$ cat config.mk
export PLATFORM = asap7
export DESIGN_NAME = ahb_lite_master
export DESIGN_NICKNAME = d
export VERILOG_FILES = /design/src/rtl/ahb_pkg.sv /design/src/rtl/ahb_beat_ctr.sv /design/src/rtl/ahb_lite_master.sv
export SDC_FILE = /design/constraint.sdc
export NUM_CORES = 1
export LEC_CHECK = 0
export BUFFER_PORTS_ARGS = -buffer_cell BUFx2_ASAP7_75t_R
export CORE_AREA = 1 1 16.3 16.5
export CORNER = TC
export CTS_CLUSTER_DIAMETER = 5
export DETAILED_ROUTE_END_ITERATION = 6
export DIE_AREA = 0 0 17.3 17.5
export SLEW_MARGIN = 20
export SYNTH_ARGS = -nofsm -noshare
export SYNTH_HDL_FRONTEND = slang
export SYNTH_SLANG_ARGS = --single-unit
$ cat constraint.sdc
# times in ps, capacitances in fF
create_clock -name HCLK -period 280 [get_ports HCLK]
set_input_delay 56 -clock HCLK [delete_from_list [all_inputs] [get_ports HCLK]]
set_output_delay 56 -clock HCLK [all_outputs]
set_load 10 [all_outputs]
$ cat src/rtl/ahb_pkg.sv
// Shared AHB-Lite encodings and the initiator state type.
// Also holds the helpers that normalise beat counts and pick HBURST.
package ahb_pkg;

   localparam logic [1:0] HTRANS_IDLE   = 2'b00;
   localparam logic [1:0] HTRANS_NONSEQ = 2'b10;
   localparam logic [1:0] HTRANS_SEQ    = 2'b11;

   localparam logic [2:0] HBURST_SINGLE = 3'b000;
   localparam logic [2:0] HBURST_INCR   = 3'b001;
   localparam logic [2:0] HBURST_INCR4  = 3'b011;

   localparam logic [2:0] HSIZE_WORD    = 3'b010;
   localparam logic [3:0] HPROT_DATA    = 4'b0011;

   localparam logic [1:0] HRESP_OKAY    = 2'b00;
   localparam logic [1:0] HRESP_ERROR   = 2'b01;

   typedef enum logic [2:0] {IDLE, ADDR, XFER, LAST, ERR} master_state_t;

   // Zero means one beat; anything above the limit is cut down to the limit.
   function automatic logic [2:0] clamp_beats(input logic [2:0] beats, input int unsigned max_beats);
      logic [2:0] lim;
      lim = 3'(max_beats);
      if (beats == 3'd0) begin
         return 3'd1;
      end else if (beats > lim) begin
         return lim;
      end else begin
         return beats;
      end
   endfunction

   function automatic logic [2:0] burst_code(input logic [2:0] beats);
      if (beats == 3'd1) begin
         return HBURST_SINGLE;
      end else if (beats == 3'd4) begin
         return HBURST_INCR4;
      end else begin
         return HBURST_INCR;
      end
   endfunction

endpackage

$ cat src/rtl/ahb_beat_ctr.sv
// Beat bookkeeping for an incrementing word burst: current word address and beats left.
// 'last' flags that the address currently presented is the final one of the burst.
module ahb_beat_ctr #(
   parameter int ADDR_W = 32,
   parameter int CNT_W  = 3
) (
   input  logic              HCLK,
   input  logic              HRESETn,
   input  logic              load,
   input  logic [ADDR_W-1:0] load_addr,
   input  logic [CNT_W-1:0]  load_beats,
   input  logic              step,
   output logic [ADDR_W-1:0] addr,
   output logic              last
);

   logic [ADDR_W-1:0] addr_reg;
   logic [CNT_W-1:0]  cnt_reg;

   always_ff @(posedge HCLK or negedge HRESETn) begin
      if (!HRESETn) begin
         addr_reg <= '0;
         cnt_reg  <= '0;
      end else if (load) begin
         // Word aligned: the byte-lane bits of the start address are dropped.
         addr_reg <= load_addr & ~ADDR_W'(3);
         cnt_reg  <= load_beats;
      end else if (step) begin
         addr_reg <= addr_reg + ADDR_W'(4);
         if (cnt_reg != '0) begin
            cnt_reg <= cnt_reg - CNT_W'(1);
         end
      end
   end

   assign addr = addr_reg;
   assign last = (cnt_reg == CNT_W'(1));

endmodule

$ cat src/rtl/ahb_lite_master.sv
// AHB-Lite initiator: turns one local command into a single or incrementing word burst,
// overlapping each address phase with the previous data phase.
module ahb_lite_master
   import ahb_pkg::*;
#(
   parameter int ADDR_W    = 32,
   parameter int DATA_W    = 32,
   parameter int MAX_BEATS = 4
) (
   input  logic              HCLK,
   input  logic              HRESETn,
   input  logic              cmd_valid,
   output logic              cmd_ready,
   input  logic              cmd_write,
   input  logic [ADDR_W-1:0] cmd_addr,
   input  logic [2:0]        cmd_beats,
   input  logic [DATA_W-1:0] wr_data,
   output logic              wr_data_req,
   output logic [DATA_W-1:0] rd_data,
   output logic              rd_valid,
   output logic              done,
   output logic              error,
   output logic [ADDR_W-1:0] HADDR,
   output logic [1:0]        HTRANS,
   output logic              HWRITE,
   output logic [2:0]        HSIZE,
   output logic [2:0]        HBURST,
   output logic [3:0]        HPROT,
   output logic [DATA_W-1:0] HWDATA,
   input  logic [DATA_W-1:0] HRDATA,
   input  logic              HREADY,
   input  logic [1:0]        HRESP
);

   master_state_t     state_reg, state_next;
   logic              hwrite_reg;
   logic [2:0]        hburst_reg;
   logic [DATA_W-1:0] hwdata_reg;
   logic [DATA_W-1:0] rd_data_reg;
   logic              rd_valid_reg;
   logic              done_reg, done_next;
   logic              error_reg, error_next;
   logic              dp_pending_reg;
   logic              err_seen_reg;

   logic              accept;
   logic              addr_phase;
   logic              addr_accept;
   logic              data_done;
   logic              hresp_err;
   logic              ctr_last;
   logic [2:0]        beats_eff;

   assign accept      = cmd_valid && (state_reg == IDLE);
   assign addr_phase  = (state_reg == ADDR) || (state_reg == XFER);
   assign addr_accept = addr_phase && HREADY;
   assign data_done   = dp_pending_reg && HREADY;
   assign hresp_err   = (HRESP == HRESP_ERROR);
   assign beats_eff   = clamp_beats(cmd_beats, MAX_BEATS);

   ahb_beat_ctr #(
      .ADDR_W (ADDR_W),
      .CNT_W  (3)
   ) u_beat_ctr (
      .HCLK       (HCLK),
      .HRESETn    (HRESETn),
      .load       (accept),
      .load_addr  (cmd_addr),
      .load_beats (beats_eff),
      .step       (addr_accept),
      .addr       (HADDR),
      .last       (ctr_last)
   );

   always_comb begin
      state_next = state_reg;
      done_next  = 1'b0;
      error_next = 1'b0;
      case (state_reg)
         IDLE: begin
            if (accept) state_next = ADDR;
         end
         ADDR: begin
            if (HREADY) state_next = ctr_last ? LAST : XFER;
         end
         XFER: begin
            // First cycle of a two-cycle ERROR: drop the pending address next cycle.
            if (hresp_err && !HREADY) begin
               state_next = ERR;
            end else if (HREADY && ctr_last) begin
               state_next = LAST;
            end
         end
         LAST: begin
            if (hresp_err && !HREADY) begin
               state_next = ERR;
            end else if (HREADY) begin
               state_next = IDLE;
               done_next  = 1'b1;
               error_next = err_seen_reg || hresp_err;
            end
         end
         ERR: begin
            if (HREADY) begin
               state_next = IDLE;
               done_next  = 1'b1;
               error_next = 1'b1;
            end
         end
         default: state_next = IDLE;
      endcase
   end

   always_ff @(posedge HCLK or negedge HRESETn) begin
      if (!HRESETn) begin
         state_reg      <= IDLE;
         hwrite_reg     <= 1'b0;
         hburst_reg     <= HBURST_SINGLE;
         hwdata_reg     <= '0;
         rd_data_reg    <= '0;
         rd_valid_reg   <= 1'b0;
         done_reg       <= 1'b0;
         error_reg      <= 1'b0;
         dp_pending_reg <= 1'b0;
         err_seen_reg   <= 1'b0;
      end else begin
         state_reg    <= state_next;
         done_reg     <= done_next;
         error_reg    <= error_next;
         rd_valid_reg <= data_done && !hwrite_reg && !hresp_err;
         if (accept) begin
            hwrite_reg   <= cmd_write;
            hburst_reg   <= burst_code(beats_eff);
            err_seen_reg <= 1'b0;
         end else if (data_done && hresp_err) begin
            err_seen_reg <= 1'b1;
         end
         if (HREADY) begin
            dp_pending_reg <= addr_accept;
         end
         if (addr_accept && hwrite_reg) begin
            hwdata_reg <= wr_data;
         end
         if (data_done && !hwrite_reg && !hresp_err) begin
            rd_data_reg <= HRDATA;
         end
      end
   end

   always_comb begin
      HTRANS = HTRANS_IDLE;
      case (state_reg)
         ADDR:    HTRANS = HTRANS_NONSEQ;
         XFER:    HTRANS = HTRANS_SEQ;
         default: HTRANS = HTRANS_IDLE;
      endcase
   end

   assign cmd_ready   = (state_reg == IDLE);
   assign wr_data_req = addr_accept && hwrite_reg;
   assign HWRITE      = hwrite_reg;
   assign HSIZE       = HSIZE_WORD;
   assign HBURST      = hburst_reg;
   assign HPROT       = HPROT_DATA;
   assign HWDATA      = hwdata_reg;
   assign rd_data     = rd_data_reg;
   assign rd_valid    = rd_valid_reg;
   assign done        = done_reg;
   assign error       = error_reg;

endmodule

After elaboration in Yosys (flattened, before gate mapping)

Cells that the tools add are included.

Bits of input ports: 106
Output and inout port bits: 114
Flip-flop bits (word level): 111
Word-level logic and storage cells: 74

Muxes and demuxes: 26
Reductions and logical operators: 22
Add/sub/neg operators: 2
Order comparisons: 1
Eq/ne operators: 11

Operator list:

| operator                | count |
|---|---|
| $mux W32                | 2 |
| $mux W3                 | 11 |
| $add A32 B3 Y32 const B | 1 |
| $pmux W3 S5             | 1 |
| $eq A3 B1 Y1 const B    | 3 |
| $logic_and A1 B1 Y1     | 9 |
| $mux W1                 | 7 |
| $eq A3 B2 Y1 const B    | 2 |
| $eq A3 B3 Y1 const B    | 2 |
| $logic_not A3 Y1        | 2 |
| $reduce_bool A2 Y1      | 3 |
| $mux W2                 | 2 |
| $pmux W1 S2             | 2 |
| $pmux W2 S2             | 1 |
| $gt A3 B3 Y1 const B    | 1 |
| $logic_not A1 Y1        | 3 |
| $ne A3 B1 Y1 const B    | 1 |
| $reduce_and A3 Y1       | 1 |
| $reduce_bool A3 Y1      | 1 |
| $sub A3 B1 Y3 const B   | 1 |
| $eq A2 B1 Y1 const B    | 1 |
| $logic_or A1 B1 Y1      | 2 |
| $ne A2 B1 Y1 const B    | 1 |
| $ne A2 B2 Y1 const B    | 1 |
| $reduce_and A2 Y1       | 1 |

Logic depth before layout (Yosys ltp)

Gate-level depths: netlist (run 1).

Word-level depth: 6
Mapped depth: 8
Mapped depth without buffers: 5

By module

Synthesis (run 1) repeated with hierarchy kept, for this count alone.

Cells, all modules: 610
Area total of the unflattened synthesis: 85.453 µm²

By module, submodules not included:

| module          | area each (µm²) | times used | seq. area each (µm²) | cells an instance |
|---|---|---|---|---|
| ahb_lite_master | 50.840          | 1          | 28.431               | 356 |
| ahb_beat_ctr    | 34.613          | 1          | 12.510               | 254 |

Worst setup path after synthesis (run 1)

OpenSTA, ideal clock, no wires.

Path type: register to output
Start: reg state_reg[0]
End: out wr_data_req
Data arrival time: 252.2 ps
Cell stages (with the launch flop): 6
Path slack: -28.2 ps
Required time: 224.0 ps
Path buffers: 2
Cell sequence: DFFASRHQNx1 XNOR2x2 NOR2x1 AND2x2 BUFx3 BUFx2

Word-level cells in the longest chain between the ends: 4
Elaborated cells between the ends (all ways): 5
Classes of those cells: eq/ne (2); reduce/logical (3)

Ends and longest elaborated chain:

| what                                                | RTL line               | source |
|---|---|---|
| start, declared                                     | ahb_lite_master.sv:35  | `master_state_t state_reg, state_next;` |
| start signal, assigned                              | ahb_lite_master.sv:127 | `state_reg <= state_next;` |
| $eq A3 B1 Y1 / $eq A3 B2 Y1 (equally long branches) | ahb_lite_master.sv:55  | `assign addr_phase = (state_reg == ADDR) \|\| (state_reg == XFER);` |
| $logic_or A1 B1 Y1 (*)                              | ahb_lite_master.sv:55  |  |
| $logic_and A1 B1 Y1 (*)                             | ahb_lite_master.sv:56  | `assign addr_accept = addr_phase && HREADY;` |
| $logic_and A1 B1 Y1 (*)                             | ahb_lite_master.sv:160 | `assign wr_data_req = addr_accept && hwrite_reg;` |
| end, declared                                       | ahb_lite_master.sv:18  | `output logic wr_data_req,` |

Every way passes the cells marked *; elsewhere a longest branch is shown, timed or not.

Worst setup path in the final report (run 1)

Start: reg state_reg[2]
End: out wr_data_req

The elaborated chain is that of the path after synthesis.

==> results of run 1 <==
through the flow:
stage / instance area, µm² / setup TNS [ps] / worst slack (ps) / util / total power, µW
after floorplan: 85.1 / -75.8 / -9.85 / - / 2520
after global placement: 106 / -47.6 / -10.8 / 0.454 / 3000
after detailed placement: 106 / -69.4 / -13.8 / 0.454 / 3010
after CTS: 116 / -466 / -37.8 / 0.495 / 3360
after global routing: 118 / -796 / -49.1 / 0.502 / 3500
final: 118 / -398 / -34.4 / 0.502 / 3390
where the power goes:
group,switching [µW],internal (µW),leakage [µW],total (µW)
Sequential,156,760,0.0186,917
Combinational,1380,824,0.0628,2200
Clock,189,83.1,0.00245,272
metal layers:
metal,GRT usage,routed length [µm],vias to the layer above
M6,0,0,0
M1,-,-,2630
M2,0.193,819,3618
M5,0.0278,95,0
M4,0.0271,200,109
M3,0.155,926,419
M7,0,0,-
logic make-up after synthesis:
group	count (synthesis)	share of synthesized area
AND/OR/NAND/NOR	169	0.194
buffers and inverters	158	0.103
flip-flops	108	0.512
other	2	0.00109
XOR/XNOR	14	0.0285
AO/OA/AOI/OAI	130	0.161
cell usage in the layout, fill, tap and decap left out, types with 3 or more instances in the layout:
cell / n
OR4x1: 16
XNOR2x2: 12
BUFx4: 9
TIEHIx1: 111
AO31x2: 3
NOR2x1: 63
OR5x1: 5
OAI21x1: 6
INVx1: 115
DFFASRHQNx1: 108
OA211x2: 17
BUFx12f: 4
AND2x2: 5
AND3x1: 23
OR3x1: 24
BUFx3: 79
BUFx2: 259
OR2x2: 7
NAND2x1: 10
AO21x1: 89
OA21x2: 8
TIELOx1: 7
BUFx6f: 15
AO32x1: 4
AND4x1: 5
what timing repair did:
item	CTS	global route
pin swaps	14	2
gates resized for setup	28	28
setup buffers	10	7
hold endpoints to repair	89	7
setup endpoints to repair	29	74
hold buffers	67	7
layout make-up:
type / count / area, µm² / area share
well taps: 114 / 3.32 / 0.0282
flip-flops and latches: 108 / 40.9 / 0.348
multi-input cells: 313 / 31.0 / 0.263
repair buffers: 360 / 29.5 / 0.250
clock inverters: 7 / 1.76 / 0.0150
clock buffers: 9 / 0.919 / 0.00781
inverters: 117 / 5.15 / 0.0437
tie cells: 118 / 5.16 / 0.0439
how the worst max path moves through the flow:
stage	from	end	cells past startpoint
2_1_floorplan	u_beat_ctr.addr[10]	u_beat_ctr.addr[24]	6
3_3_place_gp	u_beat_ctr.addr[4]	u_beat_ctr.addr[26]	6
3_5_place_dp	u_beat_ctr.addr[4]	u_beat_ctr.addr[26]	6
4_1_cts	state_reg[2]	wr_data_req	5
5_1_grt	state_reg[2]	wr_data_req	5
6_report	state_reg[2]	wr_data_req	5
critical path, cell delays in order (launching register included):
cell	delay (ps)
DFFASRHQNx1	77
NAND2x1	28
BUFx6f	23
NOR2x2	10
AND2x4	24
BUFx12f	21
==> impl_metrics.py, run 1 <==
metrics = {
    "run_status": {
        "status": "finished, violations left",
        "violations": "negative setup slack",
    },
    "drt": {
        "vias": 6776,
        "final_antenna_net_count": 0,
        "routed_via_density": 5.91,
        "drc": 0,
        "dr.pass1.iters": 3,
        "wl_per_cell_um": 1.78,
        "drt_iter0_drc": 161,
        "wl_um": 2040,
    },
    "clock_network": {
        "htreeDepth": 3,
        "cts_tree": "done",
        "clock_latency_ps": 71,
        "cts-root-buf": "BUFx4",
        "cts_max_path_buffers": 2,
        "numCtsBuffers": 9,
        "path_clk_slew_ps": 37,
        "clock_sinks": 108,
    },
    "synth": {
        "ys_seq_area_frac": 0.512,
        "yosysMostFrequentCell": "INVx1",
        "synth_top_area_share": 0.512,
        "synth_top_cell_by_area": "DFFASRHQNx1",
        "synth_area_leaders": "DFFASRHQNx1 51%, AO21x1 9.7%, NOR2x1 7.0%, INVx1 6.4%, BUFx2 3.1%",
        "yosysUniqueCellTypes": 28,
        "avgSynthCellArea_um2": 0.138,
        "ys.warnings.count": 1,
        "async_flop_share": 1.00,
        "synth_commonest_cells": "117 x INVx1, 108 x DFFASRHQNx1, 89 x AO21x1, 64 x NOR2x1, 34 x BUFx2",
        "syn_inst": 581,
        "netlist_area_um2": 79.9,
        "ys_dominant_reg_cell": "DFFASRHQNx1",
        "ys_ff_latch": 108,
    },
    "final_layout": {
        "areaGrowthSynthToFinish_pct": 47.3,
        "n_fill_cell": 1270,
        "nets": 1133,
        "layoutNonFillerInstCount": 1146,
        "layout-drive-gt1-share": 0.425,
        "n_antenna_cell": 0,
    },
    "grt": {
        "gr-total-overflow": 0,
        "grt_pass1_vias": 6294,
        "grt_pass1_wl_um": 3210,
        "grt_util_all_layers": 0.0817,
        "grt_max_degree": 66,
    },
    "timing": {
        "slew_viol_final": 0,
        "period_share": 1.12,
        "worstMarginPinSlew_ps": 116,
        "grt_setup_unrepaired": "true",
        "hold_viol": 0,
        "fin_ws_ps": -34.4,
        "holdWs_ps": 6.29,
        "slew_headroom": 0.638,
        "setup_viol_count_final": 37,
        "fmax_mhz": 3180,
        "clock_skew_ps": 6.98,
        "layout_min_cycle_time_ps": 314,
    },
    "worst_setup_path": {
        "regToRegSetupSlack_ps": -26,
        "path_class": "flip-flop to primary output",
        "cp_data_required_time_ps": 224,
        "rr_startpoint": "state_reg[1]",
        "start_kind": "flip-flop",
        "endpoint_kind": "primary output",
        "ff2ff_path_depth": 7,
        "regToRegEndpoint": "u_beat_ctr.addr[19]",
        "arrival_ps": 258,
        "crit_fanout": 4,
    },
    "hold_path": {
        "min_path_cells": 3,
        "hold_end": "u_beat_ctr.addr[22]",
        "hp-start": "cmd_addr[22]",
        "hp-class": "input port to flip-flop",
    },
    "power": {
        "power_density_mw_per_mm2": 28800,
        "leakage_uw": 0.0838,
        "ir_drop_mv": 8.99,
    },
    "die": {
        "coreArea_um2": 234,
        "dieArea_um2": 303,
        "rows": 57,
        "die_w_um": 17.3,
        "die-height_um": 17.5,
        "start_util": 0.341,
        "io_pins": 220,
    },
    "run": {
        "cap_viol_max_count": 0,
    },
    "placed_design": {
        "port_buffers": 207,
        "routabilityCongestion": 0.542,
        "dp_cells": 1039,
        "hpwl_um": 1540,
    },
}
Power figures use the tool's default switching activity.
==> inputs of run 2 (changes only) <==
CORE_AREA = 1 1 14.2 14.4   (was 1 1 16.3 16.5)
DIE_AREA = 0 0 15.2 15.4   (was 0 0 17.3 17.5)
PLACE_DENSITY = 0.78   (was default)
==> run 2 against run 1 <==
  * The run still ends with negative setup slack unresolved
  * Global-route usage up 1.8 points
  * Sequential share of layout area increased by 0.19 points
  * Utilization increased by 17 points
  * Via count grew 2.1%
  * Non-clock buffer count decreased by 11
  * Flip-flop and latch count unchanged
  * Wire length grew 1.9%
  * Critical path type unchanged
  * Largest power group unchanged
==> impl_metrics.py, run 2 (synthesis gave the netlist of run 1 again) <==
metrics = {
    "hold_path": {
        "hp-class": "input port to flip-flop",
        "hold_end": "rd_data[27]",
        "min_path_cells": 2,
        "hp-start": "HRDATA[27]",
    },
    "clock_network": {
        "htreeDepth": 3,
        "numCtsBuffers": 9,
        "cts_max_path_buffers": 2,
        "cts_tree": "done",
        "clock_sinks": 108,
        "path_clk_slew_ps": 32,
        "clock_latency_ps": 67,
        "cts-root-buf": "BUFx4",
    },
    "grt": {
        "grt_max_degree": 39,
        "grt_pass1_vias": 6029,
        "grt_util_all_layers": 0.0993,
        "grt_pass1_wl_um": 3000,
        "gr-total-overflow": 0,
    },
    "worst_setup_path": {
        "arrival_ps": 253,
        "path_class": "flip-flop to primary output",
        "rr_startpoint": "state_reg[0]",
        "crit_fanout": 2,
        "start_kind": "flip-flop",
        "regToRegEndpoint": "u_beat_ctr.addr[20]",
        "cp_data_required_time_ps": 224,
        "ff2ff_path_depth": 7,
        "endpoint_kind": "primary output",
        "regToRegSetupSlack_ps": -17,
    },
    "final_layout": {
        "nets": 1123,
        "n_antenna_cell": 0,
        "areaGrowthSynthToFinish_pct": 46.5,
        "seq_area_um2": 40.9,
        "layout_common_cells": "255 x BUFx2, 115 x INVx1, 111 x TIEHIx1",
        "n_fill_cell": 842,
        "layout-drive-gt1-share": 0.425,
        "final_common_cell": "BUFx2",
        "final_area_um2": 117,
        "multi_input_area_um2": 31.5,
    },
    "drt": {
        "vias": 6919,
        "drt_iter0_drc": 159,
        "dr.pass1.iters": 4,
        "final_antenna_net_count": 0,
        "drc": 0,
        "wl_um": 2080,
        "routed_via_density": 6.18,
        "wl_per_cell_um": 1.86,
    },
    "power": {
        "leakage_uw": 0.0849,
        "ir_drop_mv": 6.33,
        "power_density_mw_per_mm2": 29600,
        "finalPower_uw": 3460,
    },
    "die": {
        "dieArea_um2": 234,
        "rows": 49,
        "die-height_um": 15.4,
        "io_pins": 220,
        "start_util": 0.460,
        "die_w_um": 15.2,
        "coreArea_um2": 174,
    },
    "run_status": {
        "violations": "negative setup slack",
        "status": "finished, violations left",
    },
    "timing": {
        "layout_min_cycle_time_ps": 309,
        "hold_viol": 0,
        "slew_headroom": 0.689,
        "setup_viol_count_final": 23,
        "grt_setup_unrepaired": "true",
        "slew_viol_final": 0,
        "fin_ws_ps": -29.1,
        "fin_setup_tns_ps": -231,
        "worstMarginPinSlew_ps": 99.4,
        "period_share": 1.10,
        "clock_skew_ps": 4.81,
        "fmax_mhz": 3240,
    },
    "placed_design": {
        "port_buffers": 207,
        "hpwl_um": 1480,
        "routabilityCongestion": 0.588,
        "place_area_um2": 105,
    },
    "run": {
        "cap_viol_max_count": 0,
    },
}
## run 2: changes by cell type in the layout (fill, tap and decap cells not counted), sizes merged
cell | previous run | this run
INV | 120 | 121
BUF | 369 | 360
OR2 | 8 | 9
CKINVDC | 4 | 1
## run 2: per-stage QoR
stage	std cells	setup slack, ps	utilization	hold slack (ps)
after floorplan	697	-9.85	-	34.8
after global placement	1011	-6.91	0.604	60.5
after detailed placement	1011	-7.31	0.604	60.7
after CTS	1046	-31.2	0.630	0.0173
after global routing	1120	-38.9	0.674	0.205
final	1120	-29.1	0.674	5.70
## run 2: report_power, final
| part | internal [µW] | switching, µW |
|---|---|---|
| clock | 88.5 | 161 |
| combinational | 878 | 1410 |
| sequential | 762 | 161 |
| total | 1730 | 1730 |
## run 2: final cells by class
type                            instances  area share
Sequential cell                       108       0.350
Multi-Input combinational cell        314       0.269
Timing Repair Buffer                  349       0.252
Inverter                              117      0.0441
Tie cell                              118      0.0441
Tap cell                               98      0.0244
Clock buffer                           11      0.0102
Clock inverter                          5     0.00623
## run 2: worst max-delay path: stages (launching register included)
cell and delay (ps):
DFFASRHQNx1 66, XNOR2x2 44, BUFx6f 20, NOR2x2 11, AND2x4 22, BUFx12f 20
## run 2: what timing repair did
item	in CTS	in global routing
endpoints found under the setup margin	21	75
pin swaps	16	27
hold buffers	7	55
resized for setup	27	38
endpoints found under the hold margin	33	55
setup buffers	11	19
cloned	1	4
## run 2: how the worst max path moves through the flow
stage / from / endpoint
CTS: state_reg[0] / wr_data_req
detailed placement: u_beat_ctr.addr[11] / u_beat_ctr.addr[26]
global placement: u_beat_ctr.addr[11] / u_beat_ctr.addr[26]
floorplan: u_beat_ctr.addr[10] / u_beat_ctr.addr[24]
global route: state_reg[0] / wr_data_req
finish: state_reg[0] / wr_data_req
## run 2: layer usage
layer	vias up	track usage	routed length (µm)
M7	-	0	0
M6	0	0	0
M5	0	0.0409	107
M4	116	0.0355	295
M3	575	0.186	1010
M2	3618	0.229	672
M1	2610	-	-
==> inputs of run 3 (changes only) <==
MAX_ROUTING_LAYER = M5   (was default)
==> run 3 against run 2 <==
  * The flow still finishes with violations (negative setup slack)
  * First-iteration DRC count is 61% higher
  * Clock-buffer cell count is 1 higher
  * Sequential share of layout area grew 0.30 points
  * Highest routed layer unchanged
  * Maximum frequency up 0.46%
==> impl_metrics.py, run 3 (synthesis gave the netlist of run 1 again) <==
metrics = {
    "final_layout": {
        "n_antenna_cell": 0,
        "layout-drive-gt1-share": 0.415,
        "nets": 1110,
        "multi_input_area_um2": 31.6,
        "seq_area_um2": 40.9,
        "final_common_cell": "BUFx2",
        "final_area_um2": 116,
        "final_util": 0.668,
        "layout_common_cells": "237 x BUFx2, 114 x INVx1, 111 x TIEHIx1",
        "n_fill_cell": 874,
        "areaGrowthSynthToFinish_pct": 45.2,
    },
    "die": {
        "start_util": 0.460,
        "rows": 49,
        "io_pins": 220,
        "dieArea_um2": 234,
        "die-height_um": 15.4,
        "die_w_um": 15.2,
        "coreArea_um2": 174,
    },
    "drt": {
        "wl_per_cell_um": 1.83,
        "wl_um": 2020,
        "wl_m3_um": 920,
        "route.m4.wl_um": 272,
        "wl_m2_um": 716,
        "drc": 0,
        "drt_iter0_drc": 256,
        "final_antenna_net_count": 0,
        "highest_layer": "M5",
        "routed_via_density": 6.11,
        "vias": 6769,
        "dr.pass1.iters": 4,
    },
    "worst_setup_path": {
        "cpMaxStageDelayCell": "DFFASRHQNx1",
        "cp_data_required_time_ps": 224,
        "arrival_ps": 252,
        "start_kind": "flip-flop",
        "crit_chain": "XNOR2x2 > BUFx6f > NOR2x2 > AND2x4 > BUFx12f",
        "critPathTopFamily": "flip-flops",
        "crit_path_max_incr_delay_ps": 68,
        "path_class": "flip-flop to primary output",
        "crit_fanout": 2,
        "crit_buf_inv": 2,
        "endpoint_kind": "primary output",
    },
    "timing": {
        "setup_viol_count_final": 21,
        "period_share": 1.10,
        "fin_ws_ps": -27.7,
        "slew_headroom": 0.656,
        "holdWs_ps": 4.28,
        "fmax_mhz": 3250,
        "grt_setup_unrepaired": "true",
        "worstMarginPinSlew_ps": 110,
        "slew_viol_final": 0,
        "layout_min_cycle_time_ps": 308,
        "hold_viol": 0,
        "clock_skew_ps": 5.21,
    },
    "run_status": {
        "violations": "negative setup slack",
        "status": "finished, violations left",
    },
    "clock_network": {
        "clock_sinks": 108,
        "numCtsBuffers": 9,
        "cts-root-buf": "BUFx4",
        "cts_max_path_buffers": 2,
        "htreeDepth": 3,
        "path_clk_slew_ps": 31,
        "clock_latency_ps": 68,
        "cts_tree": "done",
    },
    "grt": {
        "grt_pass1_wl_um": 2940,
        "grt_max_degree": 39,
        "gr-total-overflow": 0,
        "grt_pass1_vias": 5900,
        "grt_util_all_layers": 0.127,
    },
    "placed_design": {
        "hpwl_um": 1460,
        "routabilityCongestion": 0.619,
        "place_area_um2": 105,
        "port_buffers": 207,
    },
    "power": {
        "ir_drop_mv": 6.31,
        "leakage_uw": 0.0851,
        "power_density_mw_per_mm2": 29800,
    },
    "hold_path": {
        "hp-class": "input port to flip-flop",
    },
    "run": {
        "cap_viol_max_count": 0,
    },
}
run 3: cell types whose count changed in the layout (fill, tap and decap cells not counted), moves of 2 or more:
cell	previous run	this run
BUFx6f	19	22
BUFx10	3	1
BUFx2	255	237
AND2x4	2	4
BUFx4f	2	4
run 3: timing repair:
item	4_1_cts	5_1_grt
hold buffers	1	39
setup buffers	11	21
hold endpoints to repair	27	39
gates resized for setup	30	39
pin swaps	16	20
setup endpoints to repair	21	72
gates cloned	1	8
run 3: routing by layer:
metal,vias to the layer above,track usage
M1,2587,-
M2,3548,0.240
M3,515,0.169
M4,119,0.0288
M5,0,0.0474
M6,0,-
M7,-,-
run 3: worst paths after layout:
kind | cells after the start | slack, ps | endpoint | from
setup / recovery | 5 | -28 | wr_data_req | state_reg[0]
hold / removal | 2 | 4 | u_beat_ctr.addr[29] | cmd_addr[29]
setup reg to reg | 7 | -14 | u_beat_ctr.addr[20] | state_reg[0]
hold reg to reg | 1 | 59 | err_seen_reg | err_seen_reg
max in group asynchronous | 3 | 177 | u_beat_ctr.addr[23] | HRESETn
min in group asynchronous | 2 | 5 | rd_data[15] | HRESETn
run 3: area by class of cell:
class | count | share of cell area
clock buffers | 12 | 0.0118
clock inverters | 4 | 0.00327
inverters | 117 | 0.0449
multi-input cells | 315 | 0.272
flip-flops and latches | 108 | 0.353
well taps | 98 | 0.0246
tie cells | 118 | 0.0445
repair buffers | 335 | 0.246
run 3: through the flow:
| step | power [µW] | setup WS [ps] | std cells | TNS, ps |
|---|---|---|---|---|
| 2_1_floorplan | 2520 | -9.85 | 697 | -75.8 |
| 3_3_place_gp | 2970 | -7.07 | 1012 | -23.0 |
| 3_5_place_dp | 2990 | -7.31 | 1012 | -38.8 |
| 4_1_cts | 3320 | -28.9 | 1041 | -272 |
| 5_1_grt | 3550 | -37.2 | 1107 | -368 |
| 6_report | 3450 | -27.7 | 1107 | -206 |
run 3: power by group:
group / internal, µW / total [µW] / switching (µW)
registers: 762 / 924 / 162
clock network: 96.7 / 250 / 153
logic: 874 / 2280 / 1410
